==> src/rtl/counter_ctrl_pkg.sv <==
// -----------------------------------------------------------------------------
// counter_ctrl_pkg
// Shared definitions for the event-counter front end: count-key FSM state
// encoding, default parameter values and the synchroniser depth.
// No ports (package).
// -----------------------------------------------------------------------------
package counter_ctrl_pkg;

   // Count-key FSM state encoding (2-bit, legacy-compatible constants)
   typedef logic [1:0] key_state_t;

   localparam key_state_t ST_IDLE   = 2'd0;
   localparam key_state_t ST_HOLD   = 2'd1;
   localparam key_state_t ST_REPEAT = 2'd2;

   // Flops in each input synchroniser chain
   localparam int unsigned SYNC_DEPTH = 2;

   // Default parameter values
   localparam int unsigned DB_CYCLES_DEF     = 16;
   localparam int unsigned HOLD_CYCLES_DEF   = 64;
   localparam int unsigned REPEAT_CYCLES_DEF = 16;
   localparam int unsigned REPEAT_EN_DEF     = 1;
   localparam int unsigned CNT_W_DEF         = 16;

endpackage

==> src/rtl/counter_input_conditioner_if.sv <==
// -----------------------------------------------------------------------------
// counter_input_conditioner_if
// Bundles the raw push-button lines and the conditioned control outputs.
//   raw_key  : asynchronous count button, high = pressed
//   raw_mode : asynchronous mode button, high = pressed
//   en       : one-cycle count-enable pulse
//   sel      : mode select level (0 = count mode, 1 = alternate mode)
//   key_db   : debounced count-key level (debug)
//   mode_db  : debounced mode-key level (debug)
// master drives the buttons and observes the outputs; slave is the conditioner.
// -----------------------------------------------------------------------------
interface counter_input_conditioner_if;

   logic raw_key;
   logic raw_mode;
   logic en;
   logic sel;
   logic key_db;
   logic mode_db;

   modport master (
      output raw_key,
      output raw_mode,
      input  en,
      input  sel,
      input  key_db,
      input  mode_db
   );

   modport slave (
      input  raw_key,
      input  raw_mode,
      output en,
      output sel,
      output key_db,
      output mode_db
   );

endinterface

==> src/rtl/debounce_sync.sv <==
// -----------------------------------------------------------------------------
// debounce_sync
// Synchronises one asynchronous button line, then debounces it: the debounced
// level flips only after DB_CYCLES consecutive synchronised samples disagree
// with it.
//   clk   : clock, rising edge
//   reset : synchronous, active-high
//   raw   : asynchronous button input
//   level : debounced level (registered)
//   rise  : one-cycle strobe, high in the first cycle that level is 1
// -----------------------------------------------------------------------------
module debounce_sync
   import counter_ctrl_pkg::*;
#(
   parameter int unsigned DB_CYCLES = DB_CYCLES_DEF,
   parameter int unsigned CNT_W     = CNT_W_DEF
) (
   input  logic clk,
   input  logic reset,
   input  logic raw,
   output logic level,
   output logic rise
);

   localparam logic [CNT_W-1:0] DB_LAST = CNT_W'(DB_CYCLES - 1);
   localparam logic [CNT_W-1:0] CNT_ONE = CNT_W'(1);

   logic [SYNC_DEPTH-1:0] sync_q;
   logic [CNT_W-1:0]      cnt_q;
   logic [CNT_W-1:0]      cnt_d;
   logic                  level_q;
   logic                  rise_q;
   logic                  synced;
   logic                  flip;

   assign synced = sync_q[SYNC_DEPTH-1];

   // The current sample is the DB_CYCLES-th consecutive mismatch
   assign flip = (synced != level_q) && (cnt_q == DB_LAST);

   always_comb begin
      cnt_d = cnt_q;
      if (synced == level_q || flip) begin
         cnt_d = '0;
      end else begin
         cnt_d = cnt_q + CNT_ONE;
      end
   end

   always_ff @(posedge clk) begin
      if (reset) begin
         sync_q  <= '0;
         cnt_q   <= '0;
         level_q <= 1'b0;
         rise_q  <= 1'b0;
      end else begin
         sync_q  <= {sync_q[SYNC_DEPTH-2:0], raw};
         cnt_q   <= cnt_d;
         if (flip) begin
            level_q <= ~level_q;
         end
         // Strobe registered alongside the level so it lines up with level=1
         rise_q  <= flip & ~level_q;
      end
   end

   assign level = level_q;
   assign rise  = rise_q;

endmodule

==> src/rtl/counter_input_conditioner.sv <==
// -----------------------------------------------------------------------------
// counter_input_conditioner
// Front end of the two-mode event counter. Turns the bouncing count and mode
// buttons into a clean one-cycle count-enable pulse (with optional auto-repeat
// while the count key is held) and a mode-select level that toggles on every
// mode-key press.
//   clk   : clock, rising edge
//   reset : synchronous, active-high
//   bus   : counter_input_conditioner_if.slave
//           in  raw_key, raw_mode
//           out en, sel, key_db, mode_db
// -----------------------------------------------------------------------------
module counter_input_conditioner
   import counter_ctrl_pkg::*;
#(
   parameter int unsigned DB_CYCLES     = DB_CYCLES_DEF,
   parameter int unsigned HOLD_CYCLES   = HOLD_CYCLES_DEF,
   parameter int unsigned REPEAT_CYCLES = REPEAT_CYCLES_DEF,
   parameter int unsigned REPEAT_EN     = REPEAT_EN_DEF,
   parameter int unsigned CNT_W         = CNT_W_DEF
) (
   input  logic                         clk,
   input  logic                         reset,
   counter_input_conditioner_if.slave   bus
);

   localparam logic [CNT_W-1:0] HOLD_LAST = CNT_W'(HOLD_CYCLES - 1);
   localparam logic [CNT_W-1:0] REP_LAST  = CNT_W'(REPEAT_CYCLES - 1);
   localparam logic [CNT_W-1:0] CNT_ONE   = CNT_W'(1);

   logic key_level;
   logic key_rise;
   logic mode_level;
   logic mode_rise;

   key_state_t       state_q;
   key_state_t       state_d;
   logic [CNT_W-1:0] hold_q;
   logic [CNT_W-1:0] hold_d;
   logic [CNT_W-1:0] rep_q;
   logic [CNT_W-1:0] rep_d;
   logic             en_q;
   logic             en_d;
   logic             sel_q;
   logic             sel_d;
   logic             pending_q;
   logic             pending_d;
   logic             toggle_req;

   debounce_sync #(
      .DB_CYCLES (DB_CYCLES),
      .CNT_W     (CNT_W)
   ) u_key_db (
      .clk   (clk),
      .reset (reset),
      .raw   (bus.raw_key),
      .level (key_level),
      .rise  (key_rise)
   );

   debounce_sync #(
      .DB_CYCLES (DB_CYCLES),
      .CNT_W     (CNT_W)
   ) u_mode_db (
      .clk   (clk),
      .reset (reset),
      .raw   (bus.raw_mode),
      .level (mode_level),
      .rise  (mode_rise)
   );

   // Count-key FSM: first pulse on press, optional auto-repeat while held
   always_comb begin
      state_d = state_q;
      hold_d  = hold_q;
      rep_d   = rep_q;
      en_d    = 1'b0;
      case (state_q)
         ST_IDLE: begin
            if (key_rise) begin
               en_d    = 1'b1;
               hold_d  = '0;
               state_d = ST_HOLD;
            end
         end
         ST_HOLD: begin
            if (!key_level) begin
               state_d = ST_IDLE;
            end else if (hold_q == HOLD_LAST) begin
               // Without auto-repeat the counter parks here until release
               if (REPEAT_EN != 0) begin
                  en_d    = 1'b1;
                  rep_d   = '0;
                  state_d = ST_REPEAT;
               end
            end else begin
               hold_d = hold_q + CNT_ONE;
            end
         end
         ST_REPEAT: begin
            if (!key_level) begin
               state_d = ST_IDLE;
            end else if (rep_q == REP_LAST) begin
               en_d  = 1'b1;
               rep_d = '0;
            end else begin
               rep_d = rep_q + CNT_ONE;
            end
         end
         default: begin
            state_d = ST_IDLE;
         end
      endcase
   end

   // Mode toggle. A toggle that would land on the same edge as an en pulse is
   // held back one cycle so that pulse is counted under the old mode. en is
   // never high two cycles running, so a deferred toggle always retires on
   // the next edge and only one can be pending.
   assign toggle_req = mode_rise | pending_q;

   always_comb begin
      sel_d     = sel_q;
      pending_d = pending_q;
      if (toggle_req) begin
         if (en_d) begin
            pending_d = 1'b1;
         end else begin
            sel_d     = ~sel_q;
            pending_d = 1'b0;
         end
      end
   end

   always_ff @(posedge clk) begin
      if (reset) begin
         state_q   <= ST_IDLE;
         hold_q    <= '0;
         rep_q     <= '0;
         en_q      <= 1'b0;
         sel_q     <= 1'b0;
         pending_q <= 1'b0;
      end else begin
         state_q   <= state_d;
         hold_q    <= hold_d;
         rep_q     <= rep_d;
         en_q      <= en_d;
         sel_q     <= sel_d;
         pending_q <= pending_d;
      end
   end

   assign bus.en      = en_q;
   assign bus.sel     = sel_q;
   assign bus.key_db  = key_level;
   assign bus.mode_db = mode_level;

endmodule

==> src/flat_wrapper.sv <==
// flat-port wrapper written by rule: the top's interface ports become plain ports
module counter_input_conditioner_flat import counter_ctrl_pkg::*;
#(
   parameter int unsigned DB_CYCLES     = DB_CYCLES_DEF,
   parameter int unsigned HOLD_CYCLES   = HOLD_CYCLES_DEF,
   parameter int unsigned REPEAT_CYCLES = REPEAT_CYCLES_DEF,
   parameter int unsigned REPEAT_EN     = REPEAT_EN_DEF,
   parameter int unsigned CNT_W         = CNT_W_DEF
)
  (clk, reset, bus_raw_key, bus_raw_mode, bus_en, bus_sel, bus_key_db, bus_mode_db);
  counter_input_conditioner_if bus_i ();
  input  logic clk;
  input  logic reset;
  input wire logic [$bits(bus_i.raw_key)-1:0] bus_raw_key;
  input wire logic [$bits(bus_i.raw_mode)-1:0] bus_raw_mode;
  output wire logic [$bits(bus_i.en)-1:0] bus_en;
  output wire logic [$bits(bus_i.sel)-1:0] bus_sel;
  output wire logic [$bits(bus_i.key_db)-1:0] bus_key_db;
  output wire logic [$bits(bus_i.mode_db)-1:0] bus_mode_db;
  assign bus_i.raw_key = bus_raw_key;
  assign bus_i.raw_mode = bus_raw_mode;
  assign bus_en = bus_i.en;
  assign bus_sel = bus_i.sel;
  assign bus_key_db = bus_i.key_db;
  assign bus_mode_db = bus_i.mode_db;
  counter_input_conditioner #(.DB_CYCLES(DB_CYCLES), .HOLD_CYCLES(HOLD_CYCLES), .REPEAT_CYCLES(REPEAT_CYCLES), .REPEAT_EN(REPEAT_EN), .CNT_W(CNT_W)) u_core (.clk(clk), .reset(reset), .bus(bus_i));
endmodule
==> config.mk <==
export PLATFORM = asap7
export DESIGN_NAME = counter_input_conditioner_flat
export DESIGN_NICKNAME = d
export VERILOG_FILES = /design/src/rtl/counter_ctrl_pkg.sv /design/src/rtl/counter_input_conditioner_if.sv /design/src/rtl/debounce_sync.sv /design/src/rtl/counter_input_conditioner.sv /design/src/flat_wrapper.sv
export SDC_FILE = /design/constraint.sdc
export NUM_CORES = 1
export LEC_CHECK = 0
export BUFFER_PORTS_ARGS = -buffer_cell BUFx2_ASAP7_75t_R
export CAP_MARGIN = 25
export CORE_MARGIN = 1.2
export CORE_UTILIZATION = 35
export CORNER = WC
export DETAILED_ROUTE_END_ITERATION = 10
export GPL_ROUTABILITY_DRIVEN = 0
export HOLD_SLACK_MARGIN = 2.0
export SETUP_SLACK_MARGIN = 15.0
export SLEW_MARGIN = 20
export SYNTH_ARGS = -nofsm -noshare
export SYNTH_HDL_FRONTEND = slang
export SYNTH_HIERARCHICAL = 1
export SYNTH_MINIMUM_KEEP_SIZE = 0
export SYNTH_SLANG_ARGS = --single-unit
==> constraint.sdc <==
# times in ps, capacitances in fF
create_clock -name clk -period 570 [get_ports clk]
set_clock_uncertainty 15 [all_clocks]
set_input_delay 0 -clock clk [delete_from_list [all_inputs] [get_ports clk]]
set_output_delay 0 -clock clk [all_outputs]
set_load 2 [all_outputs]
* Word-level counts from Yosys, hierarchy flattened
Cells that the tools add are included.
** Word-level totals
- Register bits after elaboration :: 77
- Input bits :: 4
- Output and inout bits :: 4
** Operators by class
- Add/subtract/negate cells :: 4
- Equality and inequality tests :: 17
- Mux-type cells :: 21
- Bitwise operators :: 7
- Reduce and logical (&&, ||, !) cells :: 13
** Operators by type and width (count)
- $mux 16 :: 7
- $add 16x1->16 const B :: 4
- $pmux 16 s2 :: 2
- $eq 16x4->1 const B :: 3
- $eq 16x6->1 const B :: 1
- $ne 2x2->1 const B :: 5
- $mux 2 :: 4
- $reduce_and 4->1 :: 2
- $mux 1 :: 6
- $pmux 2 s3 :: 1
- $not 1->1 :: 4
- $reduce_bool 2->1 :: 2
- $reduce_or 2->1 :: 2
- $ne 3x2->1 const B :: 1
- $pmux 1 s3 :: 1
- $reduce_and 3->1 :: 1
- $and 1x1->1 :: 2
- $eq 1x1->1 :: 2
- $eq 2x1->1 const B :: 1
- $eq 2x2->1 const B :: 1
- $logic_and 1x1->1 :: 2
- $logic_not 2->1 :: 1
- $logic_or 1x1->1 :: 2
- $ne 1x1->1 :: 2
- 3 further kinds :: 3

* Depth between registers and ports, before layout
Gate-level depths: netlist of run 1.
- Depth after elaboration :: 6
- Gate-level depth with buffers :: 8

* Hierarchy
The synthesis of run 1 kept the hierarchy.
** By module, submodules not included
- counter_input_conditioner :: instances 1, cells each 260, area an instance 32.120 um2, sequential area each 10.789 um2
- debounce_sync :: instances 2, cells each 87, area an instance 13.035 um2, sequential area each 5.832 um2

* Worst setup path after synthesis of run 1
OpenSTA, ideal clock, no wires.
- Kind :: reg2reg
- Start :: register u_core.u_key_db.level_q, in the netlist u_core/u_key_db/level
- End :: register u_core.rep_q[14]
- Library setup time :: 30.0 ps
- Arrival time :: 452.0 ps
- Required time :: 525.0 ps
- Setup slack :: 73.0 ps
- Cell stages (with the launch flop) :: 9
- Buffers on the path :: 2
- Period minus slack after synthesis :: 497.0 ps
- Cell sequence :: DFFHQNx1 -> INVx1 -> BUFx2 -> INVx1 -> OR3x1 -> OA31x2 -> BUFx2 -> OR3x1 -> AOI21x1
** On the way
- Longest elaborated chain between the ends :: 2
- Elaborated cells between the ends (all ways) :: 3
- Those cells by class :: 2 x eq/ne; 1 x reduce/logical
** RTL lines
- start: declaration :: RTL line debounce_sync.sv:31 : logic level_q;
- start signal: assignment :: RTL line debounce_sync.sv:60 : level_q <= ~level_q;
- $ne 2x2->1 (no line)
- $reduce_and 4->1 (no line) (*)
- end signal: assignment :: RTL line counter_input_conditioner.sv:146 : rep_q <= rep_d;
- end: declaration :: RTL line counter_input_conditioner.sv:40 : logic [CNT_W-1:0] rep_q;
Mark *: on every way between the ends. The rest lies on a longest branch, timed or not.
A chain may end at the register's enable or synchronous reset.

* Worst setup path in the final report of run 1
- Start :: register u_core.hold_q[3]
- End :: register u_core.hold_q[5]
** On the way
- Longest elaborated chain between the ends :: 4
- Elaborated cells between the ends (all ways) :: 7
- Those cells by class :: 1 x add/sub; 2 x eq/ne; 3 x mux; 1 x reduce/logical
** RTL lines
- start: declaration :: RTL line counter_input_conditioner.sv:38 : logic [CNT_W-1:0] hold_q;
- start signal: assignment :: RTL line counter_input_conditioner.sv:145 : hold_q <= hold_d;
- $add 16x1->16 :: RTL line counter_input_conditioner.sv:97 : hold_d = hold_q + CNT_ONE;
- $mux 16 :: RTL line counter_input_conditioner.sv:89 : end else if (hold_q == HOLD_LAST) begin
- $mux 16 :: RTL line counter_input_conditioner.sv:87 : if (!key_level) begin
- $pmux 16 s2 :: RTL line counter_input_conditioner.sv:78 : case (state_q)
Several ways; a longest one is shown, not always the timed one. The select of a mux whose other input is x is not followed.

==> run summary, run 1 <==
Outcome
- **status** completed

Floorplanning
- **CORE AREA** 162 um^2
- **die height** 15.3 um
- **Initial Util** 35.8%
- **number of rows created at floorplan** 47
- **full die area** 234 um^2
- **overall die width** 15.3 um
- **I/O pins** 8

Global route
- **sum of overflow across all layers after global routing** 0
- **overall fraction of global-route tracks in use** 5.14%
- **global-route wire length before repair** 1.58 mm
- **pin count of the biggest net entering global routing** 20
- **via count of the first global-routing pass** 3641

CTS
- **number of buffers created by CTS** 9
- **maximum clock insertion buffer count** 2
- **Clock Sinks** 77
- **H-tree levels** 3
- **Clock Tree Root** BUFx4_ASAP7_75t_R
- **Clk pin slew, worst setup/hold paths** 38 ps
- **clock network latency to the later pin of the worst-skew pair** 95 ps
- **TritonCTS clock tree** done

Critical path
- **kind of cell adding the most delay to the critical path** simple AND/OR/NAND/NOR gates
- **number of buffer and inverter stages on the critical path** 1
- **maximum net fanout on the critical path** 19
- **highest-delay cell along the critical path** DFFHQNx1_ASAP7_75t_R
- **Worst Path Arrival** 560 ps
- **kind of start point of the critical path** flop
- **Critical Path RT** 633 ps
- **largest stage delay on the critical path** 105 ps
- **Critical Path, Cell by Cell** OR4x1 > OR5x1 > OAI21x1 > BUFx6f > OR3x1 > AND3x1
- **kind of critical path** reg2reg
- **Critical Path End Type** flop

Synth
- **mean instance size in the synthesized netlist** 0.134 um^2
- **cell accounting for the most synthesized area** DFFHQNx1_ASAP7_75t_R
- **number of synthesized register bits** 77
- **Synth Cell Area** 58.2 um^2
- **Synth cell types** 34
- **largest cells by area after synthesis** DFFHQNx1_ASAP7_75t_R 39%, AND3x1_ASAP7_75t_R 6.0%, OAI21x1_ASAP7_75t_R 5.6%, OR3x1_ASAP7_75t_R 5.0%, AND4x1_ASAP7_75t_R 3.2%
- **Synth Warn #** 35
- **Gate Count Post-Synth** 434
- **share of synthesized registers carrying an async set or reset** 0%
- **top cells by instance count after synthesis** 77 x DFFHQNx1_ASAP7_75t_R, 40 x AND3x1_ASAP7_75t_R, 40 x INVx1_ASAP7_75t_R
- **nets in the synthesized netlist** 438
- **share of the synthesized area in the top cell type** 38.6%
- **portion of the post-synthesis area used by sequential elements** 38.6%
- **leading cell type by number of instances after synthesis** DFFHQNx1_ASAP7_75t_R
- **most instantiated flip-flop cell in the synthesis netlist** DFFHQNx1_ASAP7_75t_R

STA
- **Hold Violations, Final** 0
- **transition time of the tightest slew-check pin** 178 ps
- **total negative slack** 0 ps
- **Final Critical Period** 497 ps
- **fin worst setup slack** 72.9 ps
- **unrepaired setup endpoints after global routing** false
- **tightest slew margin relative to the limit** 44.3%
- **Fmax** 2010 MHz
- **setup-violating endpoint count in the final report** 0
- **final period utilization** 87.2%
- **number of pins with negative max-slew slack in the final report** 0

Power and ir drop
- **Power, Total** 0.000212 W
- **worst supply voltage drop on vdd** 0.00120 V
- **power per standard cell area** 3430 nW/um^2
- **leakage power figure** 791 nW

Routing
- **final routed wirelength across all metal layers** 941 um
- **detail-routed via count per cell** 7.01
- **Remaining DRCs** 0
- **number of design-rule violations left by the first detailed-router iteration** 98
- **detailed-routing iteration count for the pre-antenna-repair pass** 4
- **Post-DRT Antenna Nets** 0
- **post-detailed-route wirelength per cell** 1.73 um
- **total via count in the routed design** 3806

Place
- **number of placed cells counting well taps** 516
- **HPWL after detailed placement** 665 um
- **# port buffers** 7
- **worst slack after detailed placement** 74.6 ps

Finish
- **area added between synthesis and finish** 6.44%
- **count of non-filler cells in the finished layout** 543
- **filler cell count** 765
- **combined area of the multi-input logic cells** 31.5 um^2
- **share of layout cells above drive strength 1** 27.2%
- **register area** 22.5 um^2
- **final layout net count** 448
- **diode insertion count for antenna repair** 0

Run
- **MaxCap Viol Count** 0

Hold path
- **Min-Delay Path Class** in2reg

==> through the flow <==
stage	utilization, %	area [um^2]	hold slack, ps
after floorplan	-	58.2	-22.2
after global placement	36.6	59.5	20.4
after detailed placement	36.6	59.5	20.6
after CTS	38.1	61.9	3.26
after global routing	38.1	61.9	4.98
final	38.1	61.9	5.01
==> where the power goes <==
group,switching (W),total (W),leakage [nW],internal [W]
Combinational,0.00000280,0.00000556,569,0.00000219
Clock,0.0000478,0.0000806,28.3,0.0000328
Sequential,0.000000406,0.000126,194,0.000125
Total,0.0000510,0.000212,791,0.000160
==> path summary, 6_finish.rpt <==
| kind | start | to | slack (ps) | cells after the start |
|---|---|---|---|---|
| worst max-delay path | u_core/hold_q[3] | u_core/hold_q[5] | 73 | 6 |
| worst max register to register | u_core/hold_q[3] | u_core/hold_q[5] | 73 | 6 |
| worst min-delay path | reset | u_core/hold_q[10] | 5 | 5 |
| worst min register to register | u_core/u_key_db/sync_q[0] | u_core/u_key_db/sync_q[1] | 57 | 1 |
==> per-layer routing <==
metal,up-vias,wire [um],GRT usage [%]
M7,-,0,0
M6,0,0,0
M5,0,26,2.19
M4,24,41,1.23
M3,116,459,10.1
M2,2088,414,11.5
M1,1578,-,-
==> area by class of cell <==
type | instances | area share [%]
clock buffers | 10 | 1.81
clock inverters | 6 | 0.895
inverters | 40 | 2.82
multi-input cells | 292 | 50.8
flip-flops and latches | 77 | 36.3
well taps | 94 | 4.43
repair buffers | 24 | 2.94
==> tightest hold or removal path, stage by stage <==
cell and delay, ps:
BUFx2_ASAP7_75t_R 19, BUFx2_ASAP7_75t_R 23, BUFx2_ASAP7_75t_R 45, NOR2x1_ASAP7_75t_R 21
AO32x1_ASAP7_75t_R 31
==> timing repair <==
| item | in CTS | in global routing |
|---|---|---|
| hold buffers | 11 | 0 |
| endpoints found under the hold margin | 17 | 0 |
| resized for setup | 0 | 0 |
| setup buffers | 0 | 0 |
| endpoints found under the setup margin | 0 | 0 |
==> cell families after synthesis <==
family / synth area share, %
simple gates: 31.8
compound gates: 19.0
flops: 38.6
buf+inv: 7.29
xor+xnor: 3.31
==> registers in the layout, summed over array words and instances, names as in the netlist <==
signal and flops:
u_core/u_mode_db/sync_q 2, u_core/u_key_db/rise 1, u_core/u_mode_db/rise 1, u_core/pending_q 1
u_core/u_mode_db/cnt_q 16, u_core/bus.sel 1, u_core/u_mode_db/level 1, u_core/u_key_db/cnt_q 16
u_core/bus.en 1, u_core/state_q 2, u_core/u_key_db/sync_q 2, u_core/u_key_db/level 1
u_core/rep_q 16, u_core/hold_q 16
==> cells in the final DEF, fill, tap and decap left out, types with 3 or more instances in the layout <==
cell | Yosys | final
AND2x2_ASAP7_75t_R | 17 | 17
AND3x1_ASAP7_75t_R | 40 | 40
AND4x1_ASAP7_75t_R | 18 | 18
AND5x1_ASAP7_75t_R | 3 | 3
AO21x1_ASAP7_75t_R | 12 | 12
AO32x1_ASAP7_75t_R | 5 | 5
AOI21x1_ASAP7_75t_R | 10 | 10
BUFx2_ASAP7_75t_R | 11 | 23
BUFx4_ASAP7_75t_R | 0 | 9
DFFHQNx1_ASAP7_75t_R | 77 | 77
INVx1_ASAP7_75t_R | 40 | 40
INVx3_ASAP7_75t_R | 0 | 3
NAND2x1_ASAP7_75t_R | 13 | 13
NOR2x1_ASAP7_75t_R | 14 | 14
NOR3x1_ASAP7_75t_R | 7 | 7
OA211x2_ASAP7_75t_R | 9 | 9
OA21x2_ASAP7_75t_R | 18 | 18
OA31x2_ASAP7_75t_R | 5 | 5
OAI21x1_ASAP7_75t_R | 28 | 28
OR2x2_ASAP7_75t_R | 10 | 10
OR3x1_ASAP7_75t_R | 33 | 33
OR4x1_ASAP7_75t_R | 14 | 14
OR5x1_ASAP7_75t_R | 9 | 9
XNOR2x2_ASAP7_75t_R | 4 | 4
XOR2x2_ASAP7_75t_R | 8 | 8
Note: power is estimated with default switching activity, not from simulation.
==> inputs of run 2 (changes only) <==
--- a/config.mk
+++ b/config.mk
@@ -17,6 +17,4 @@
 export SLEW_MARGIN = 20
 export SYNTH_ARGS = -nofsm -noshare
 export SYNTH_HDL_FRONTEND = slang
-export SYNTH_HIERARCHICAL = 1
-export SYNTH_MINIMUM_KEEP_SIZE = 0
 export SYNTH_SLANG_ARGS = --single-unit
==> run summary, run 2 <==
CTS
- **H-tree levels** 3, unchanged
- **buffers inserted during post-CTS setup optimization** 0, unchanged
- **number of buffers created by CTS** 9, unchanged
- **number of gates resized after cts** 0, unchanged
- **TritonCTS clock tree** done
- **clock network latency to the later pin of the worst-skew pair** 95 ps, about the same
- **Clock Tree Root** BUFx4_ASAP7_75t_R
- **Clk pin slew, worst setup/hold paths** 37 ps, about the same
- **Clock Sinks** 77, unchanged
- **maximum clock insertion buffer count** 2, unchanged

Floorplanning
- **number of rows created at floorplan** 46, -2.1%
- **full die area** 229 um^2, -1.9%
- **Initial Util** 36.1%, +0.24 points
- **overall die width** 15.1 um, -0.97%
- **I/O pins** 8, unchanged
- **CORE AREA** 158 um^2, -3.0%
- **die height** 15.1 um, -0.97%

Hold path
- **Min-Delay Startpoint** reset
- **Hold Path Cell Cnt** 4, -1
- **hold path endpoint** u_core.rep_q[8]
- **Min-Delay Path Class** in2reg

Critical path
- **Critical Path, Cell by Cell** OR4x1 > NOR3x1 > AO32x1 > NOR2x1 > AO32x1
- **largest stage delay on the critical path** 125 ps, +19 ps
- **kind of start point of the critical path** flop
- **beginning of the worst register-to-register path** u_core.hold_q[1]
- **Worst Path Arrival** 608 ps, +48 ps
- **end of the worst register-to-register path** u_core.hold_q[14]
- **start point of the critical path** u_core.hold_q[1]
- **Critical Path End Type** flop
- **count of cells along the worst register-to-register path** 5, -1
- **Critical Path RT** 648 ps, +15 ps
- **slack of the worst reg-to-reg path** 40 ps, -33 ps
- **kind of critical path** reg2reg
- **most frequent cell on the critical path** AO32x1_ASAP7_75t_R
- **highest-delay cell along the critical path** AO32x1_ASAP7_75t_R
- **maximum net fanout on the critical path** 19, unchanged

Synth
- **portion of the post-synthesis area used by sequential elements** 39.5%, +0.91 points
- **top cells by instance count after synthesis** 77 x DFFHQNx1_ASAP7_75t_R, 41 x AND3x1_ASAP7_75t_R, 37 x INVx1_ASAP7_75t_R
- **number of synthesized register bits** 77, unchanged
- **share of synthesized registers carrying an async set or reset** 0%, unchanged
- **share of the synthesized area in the top cell type** 39.5%, +0.91 points
- **Gate Count Post-Synth** 448, +3.2%
- **nets in the synthesized netlist** 452, +3.2%
- **Synth Cell Area** 56.8 um^2, -2.3%
- **leading cell type by number of instances after synthesis** DFFHQNx1_ASAP7_75t_R
- **most instantiated flip-flop cell in the synthesis netlist** DFFHQNx1_ASAP7_75t_R
- **Synth cell types** 31, -8.8%
- **mean instance size in the synthesized netlist** 0.127 um^2, -5.4%
- **Synth Warn #** 1, -97%
- **cell accounting for the most synthesized area** DFFHQNx1_ASAP7_75t_R
- **largest cells by area after synthesis** DFFHQNx1_ASAP7_75t_R 39%, AND3x1_ASAP7_75t_R 6.3%, NAND2x1_ASAP7_75t_R 5.2%, OR3x1_ASAP7_75t_R 4.8%, AND4x1_ASAP7_75t_R 3.6%

Global route
- **global-route wire length before repair** 1.63 mm, +3.3%
- **pin count of the biggest net entering global routing** 40, +100%
- **via count of the first global-routing pass** 3631, -0.27%
- **overall fraction of global-route tracks in use** 5.34%, +0.20 points
- **sum of overflow across all layers after global routing** 0, unchanged

Routing
- **routed length on M4** 58 um, +41%
- **post-detailed-route wirelength per cell** 1.77 um, +2.1%
- **total via count in the routed design** 3942, +3.6%
- **amount of wire on M3 after detailed routing** 473 um, +3.1%
- **detail-routed via count per cell** 7.18, +2.4%
- **Highest Signal Layer** M5
- **Post-DRT Antenna Nets** 0, unchanged
- **detailed-routing iteration count for the pre-antenna-repair pass** 3, -1
- **number of design-rule violations left by the first detailed-router iteration** 98, unchanged
- **Remaining DRCs** 0, unchanged
- **M2 WL** 420 um, +1.4%
- **final routed wirelength across all metal layers** 971 um, +3.2%

Finish
- **most common library cell in the layout ignoring fill and taps** DFFHQNx1_ASAP7_75t_R
- **share of layout cells above drive strength 1** 24.9%, -2.2 points
- **diode insertion count for antenna repair** 0, unchanged
- **most frequent cells in the layout** 77 x DFFHQNx1_ASAP7_75t_R, 41 x AND3x1_ASAP7_75t_R, 36 x INVx1_ASAP7_75t_R, 34 x NAND2x1_ASAP7_75t_R, 31 x OR3x1_ASAP7_75t_R
- **utilization after layout** 38.6%, +0.50 points
- **final layout net count** 456, +1.8%
- **area added between synthesis and finish** 7.13%

STA
- **total negative slack** 0 ps, unchanged
- **final period utilization** 93.0%, +5.8 points
- **number of pins with negative max-slew slack in the final report** 0, unchanged
- **Final Critical Period** 530 ps, +32.9 ps
- **Fmax** 1890 MHz, -6.2%
- **setup-violating endpoint count in the final report** 0, unchanged
- **unrepaired setup endpoints after global routing** false
- **transition time of the tightest slew-check pin** 204 ps, +25.4 ps
- **Hold Violations, Final** 0, unchanged
- **tightest slew margin relative to the limit** 36.4%, -7.9 points

Power and ir drop
- **power per standard cell area** 3670 nW/um^2, +7.2%
- **leakage power figure** 787 nW, -0.43%
- **worst supply voltage drop on vdd** 0.00113 V, -6.1%

Place
- **HPWL after detailed placement** 641 um, -3.6%
- **# port buffers** 7, unchanged

Run
- **MaxCap Viol Count** 0, unchanged

Outcome
- **status** completed

==> run 2: through the flow <==
step	instance area (um^2)	worst slack, ps	instances	hold slack [ps]	power [W]
2_1_floorplan	56.8	85.6	448	-5.37	0.000135
3_3_place_gp	58.2	62.4	524	22.5	0.000136
3_5_place_dp	58.2	51.5	524	22.4	0.000136
4_1_cts	60.9	50.2	549	12.1	0.000226
5_1_grt	60.9	28.6	549	14.3	0.000229
6_report	60.9	40.0	549	13.3	0.000224
==> run 2: where the power goes <==
group	total [W]	switching [W]	internal (W)
registers	0.000126	0.000000284	0.000125
clock network	0.0000924	0.0000454	0.0000469
logic	0.00000534	0.00000278	0.00000201
==> run 2: how the worst max path moves through the flow <==
stage                        end  cells after the start
3_5_place_dp   u_core.hold_q[14]                      5
3_3_place_gp   u_core.hold_q[14]                      5
4_1_cts        u_core.hold_q[14]                      5
2_1_floorplan   u_core.rep_q[13]                      8
5_1_grt        u_core.hold_q[14]                      5
6_report       u_core.hold_q[14]                      5
==> run 2: cell type report <==
class	instances	area, um^2
clock inverter	3	0.292
timing repair buffer	24	1.76
multi-input combinational	302	30.3
clock buffer	13	1.71
inverter	38	1.69
fill	768	96.7
sequential	77	22.5
tap	92	2.68
==> run 2: kinds of logic (layout without fill, tap and decap cells) <==
| group | count (synthesis) | in the layout | share of synthesized area (%) |
|---|---|---|---|
| AO/OA/AOI/OAI | 75 | 75 | 15.2 |
| XOR/XNOR | 10 | 10 | 2.82 |
| flip-flops | 77 | 77 | 39.5 |
| buffers and inverters | 69 | 78 | 7.18 |
| AND/OR/NAND/NOR | 217 | 217 | 35.3 |
==> run 2: repair_timing <==
action                                 in CTS  in global routing
endpoints found under the hold margin      10                  0
setup endpoints to repair                   0                  0
hold buffers                                9                  0
==> run 2: metal layers <==
layer / track usage (%) / vias to the layer above
M7: 0 / -
M6: 0 / 0
M4: 1.80 / 15
M5: 1.63 / 0
M3: 10.4 / 155
M2: 12.2 / 2164
M1: - / 1608
==> run 2: worst max-delay path, delay by kind of cell, from the launching register on <==
kind,cells,cell delay (ps)
compound gates,2,191
flops,1,104
simple gates,3,216
==> inputs of run 3 (changes only) <==
--- a/config.mk
+++ b/config.mk
@@ -7,12 +7,12 @@
 export LEC_CHECK = 0
 export BUFFER_PORTS_ARGS = -buffer_cell BUFx2_ASAP7_75t_R
 export CAP_MARGIN = 25
-export CORE_MARGIN = 1.2
 export CORE_UTILIZATION = 35
 export CORNER = WC
 export DETAILED_ROUTE_END_ITERATION = 10
 export GPL_ROUTABILITY_DRIVEN = 0
 export HOLD_SLACK_MARGIN = 2.0
+export REMOVE_ABC_BUFFERS = 1
 export SETUP_SLACK_MARGIN = 15.0
 export SLEW_MARGIN = 20
 export SYNTH_ARGS = -nofsm -noshare
==> run summary, run 3 (synthesis results as in run 2) <==
Outcome
- **status** completed

CTS
- **H-tree levels** 3, unchanged
- **TritonCTS clock tree** done
- **buffers inserted during post-CTS setup optimization** 0, unchanged
- **clock network latency to the later pin of the worst-skew pair** 94 ps, about the same
- **Clock Sinks** 77, unchanged
- **maximum clock insertion buffer count** 2, unchanged
- **number of buffers created by CTS** 9, unchanged
- **Clock Tree Root** BUFx4_ASAP7_75t_R
- **Clk pin slew, worst setup/hold paths** 35 ps, about the same

STA
- **number of pins with negative max-slew slack in the final report** 0, unchanged
- **Fmax** 2010 MHz, +6.4%
- **unrepaired setup endpoints after global routing** false
- **Hold Violations, Final** 0, unchanged
- **transition time of the tightest slew-check pin** 181 ps, -22.6 ps
- **setup-violating endpoint count in the final report** 0, unchanged
- **Worst Hold Slack** 10.1 ps, -3.16 ps
- **Final Critical Period** 498 ps, -31.9 ps
- **final period utilization** 87.4%, -5.6 points
- **tightest slew margin relative to the limit** 43.5%, +7.1 points
- **fin worst setup slack** 71.9 ps, +31.9 ps
- **total negative slack** 0 ps, unchanged

Critical path
- **most frequent cell on the critical path** OR5x1_ASAP7_75t_R
- **Critical Path RT** 629 ps, -19 ps
- **maximum net fanout on the critical path** 6, -13
- **largest stage delay on the critical path** 111 ps, -14 ps
- **kind of critical path** reg2reg
- **highest-delay cell along the critical path** DFFHQNx1_ASAP7_75t_R
- **Worst Path Arrival** 558 ps, -51 ps
- **Critical Path, Cell by Cell** OR5x1 > OR5x1 > OR4x1 > XOR2x2 > AND2x2
- **kind of start point of the critical path** flop
- **Critical Path End Type** flop

Run
- **MaxCap Viol Count** 0, unchanged

Finish
- **final layout net count** 458, +0.44%
- **most frequent cells in the layout** 77 x DFFHQNx1_ASAP7_75t_R, 41 x AND3x1_ASAP7_75t_R, 36 x INVx1_ASAP7_75t_R, 34 x NAND2x1_ASAP7_75t_R, 31 x OR3x1_ASAP7_75t_R
- **Design Area, Final** 60.5 um^2, -0.60%
- **share of layout cells above drive strength 1** 25.2%, +0.22 points
- **filler cell count** 765, -0.39%
- **diode insertion count for antenna repair** 0, unchanged
- **area added between synthesis and finish** 6.49%
- **most common library cell in the layout ignoring fill and taps** DFFHQNx1_ASAP7_75t_R

Power and ir drop
- **worst supply voltage drop on vdd** 0.000994 V, -12%
- **leakage power figure** 779 nW, -1.1%
- **power share of the sequential group** 61.2%, +4.9 points
- **cell-internal power** 0.000160 W, -8.2%
- **Switching Share** 22.0%, +0.27 points
- **power per standard cell area** 3410 nW/um^2, -7.3%
- **combinational power share** 2.6%, +0.2 points
- **Power, Total** 0.000206 W, -7.8%
- **power spent charging and discharging nets** 0.0000453 W, -6.7%
- **clock network power share** 36.3%, -5.0 points

Global route
- **overall fraction of global-route tracks in use** 5.53%, +0.20 points
- **pin count of the biggest net entering global routing** 23, -43%
- **sum of overflow across all layers after global routing** 0, unchanged
- **via count of the first global-routing pass** 3590, -1.1%
- **global-route wire length before repair** 1.57 mm, -3.8%

Routing
- **detailed-routing iteration count for the pre-antenna-repair pass** 4, +1
- **post-detailed-route wirelength per cell** 1.69 um, -4.3%
- **detail-routed via count per cell** 7.02, -2.3%
- **number of design-rule violations left by the first detailed-router iteration** 112, +14%
- **final routed wirelength across all metal layers** 929 um, -4.3%
- **Post-DRT Antenna Nets** 0, unchanged
- **total via count in the routed design** 3852, -2.3%
- **Remaining DRCs** 0, unchanged

Place
- **worst slack after detailed placement** 56.2 ps, +4.75 ps
- **HPWL after detailed placement** 627 um, -2.2%
- **# port buffers** 7, unchanged
- **post-place instance area** 58.3 um^2, +0.10%

Hold path
- **Min-Delay Path Class** in2reg

Floorplanning
- **number of rows created at floorplan** 46, unchanged
- **overall die width** 14.7 um, -2.6%
- **Initial Util** 36.1%, unchanged
- **die height** 14.7 um, -2.6%
- **I/O pins** 8, unchanged
- **CORE AREA** 158 um^2, unchanged
- **full die area** 217 um^2, -5.2%

-- run 3: final timing paths --
path | from | to | slack, ps | depth (start not counted)
worst max-delay path | u_core.u_mode_db.cnt_q[0] | u_core.u_mode_db.cnt_q[15] | 72 | 5
worst max register to register | u_core.u_mode_db.cnt_q[0] | u_core.u_mode_db.cnt_q[15] | 72 | 5
worst min-delay path | reset | u_core.pending_q | 10 | 5
worst min register to register | u_core.u_key_db.sync_q[0] | u_core.u_key_db.sync_q[1] | 53 | 1
-- run 3: power groups by stage --
stage / Clock, W / Combinational (W) / Sequential [W]
3_3_place_gp: 0 / 0.00000446 / 0.000131
3_5_place_dp: 0 / 0.00000446 / 0.000131
5_1_grt: 0.0000804 / 0.00000563 / 0.000126
6_report: 0.0000747 / 0.00000533 / 0.000126
4_1_cts: 0.0000771 / 0.00000536 / 0.000126
2_1_floorplan: 0 / 0.00000288 / 0.000131
-- run 3: repair_timing --
| action | CTS | global route |
|---|---|---|
| endpoints found under the setup margin | 0 | 5 |
| resized for setup | 0 | 1 |
| hold endpoints to repair | 22 | 0 |
| hold buffers | 10 | 0 |
-- run 3: worst max-delay path, delay by kind of cell (launching register included) --
kind / cells / cell delay [ps]
simple gates: 4 / 299
flops: 1 / 111
xor+xnor: 1 / 53
-- run 3: metal layers --
metal,wire [um],up-vias,track usage (%)
M2,409,2068,12.6
M5,11,0,1.27
M7,0,-,0
M3,446,164,10.8
M6,0,0,0
M1,-,1610,-
M4,62,10,2.33
-- run 3: per-stage QoR --
stage	utilization [%]	std cells
6_report	38.4	549
5_1_grt	38.4	549
4_1_cts	38.4	549
3_5_place_dp	37.0	525
3_3_place_gp	37.0	525
2_1_floorplan	-	417
-- run 3: final cells by class --
| cell class | count | area, um^2 | area share, % |
|---|---|---|---|
| multi-input cells | 302 | 30.3 | 50.1 |
| well taps | 92 | 2.68 | 4.43 |
| inverters | 38 | 1.69 | 2.79 |
| flip-flops and latches | 77 | 22.5 | 37.1 |
| clock inverters | 3 | 0.248 | 0.409 |
| clock buffers | 11 | 1.24 | 2.05 |
| repair buffers | 26 | 1.90 | 3.13 |
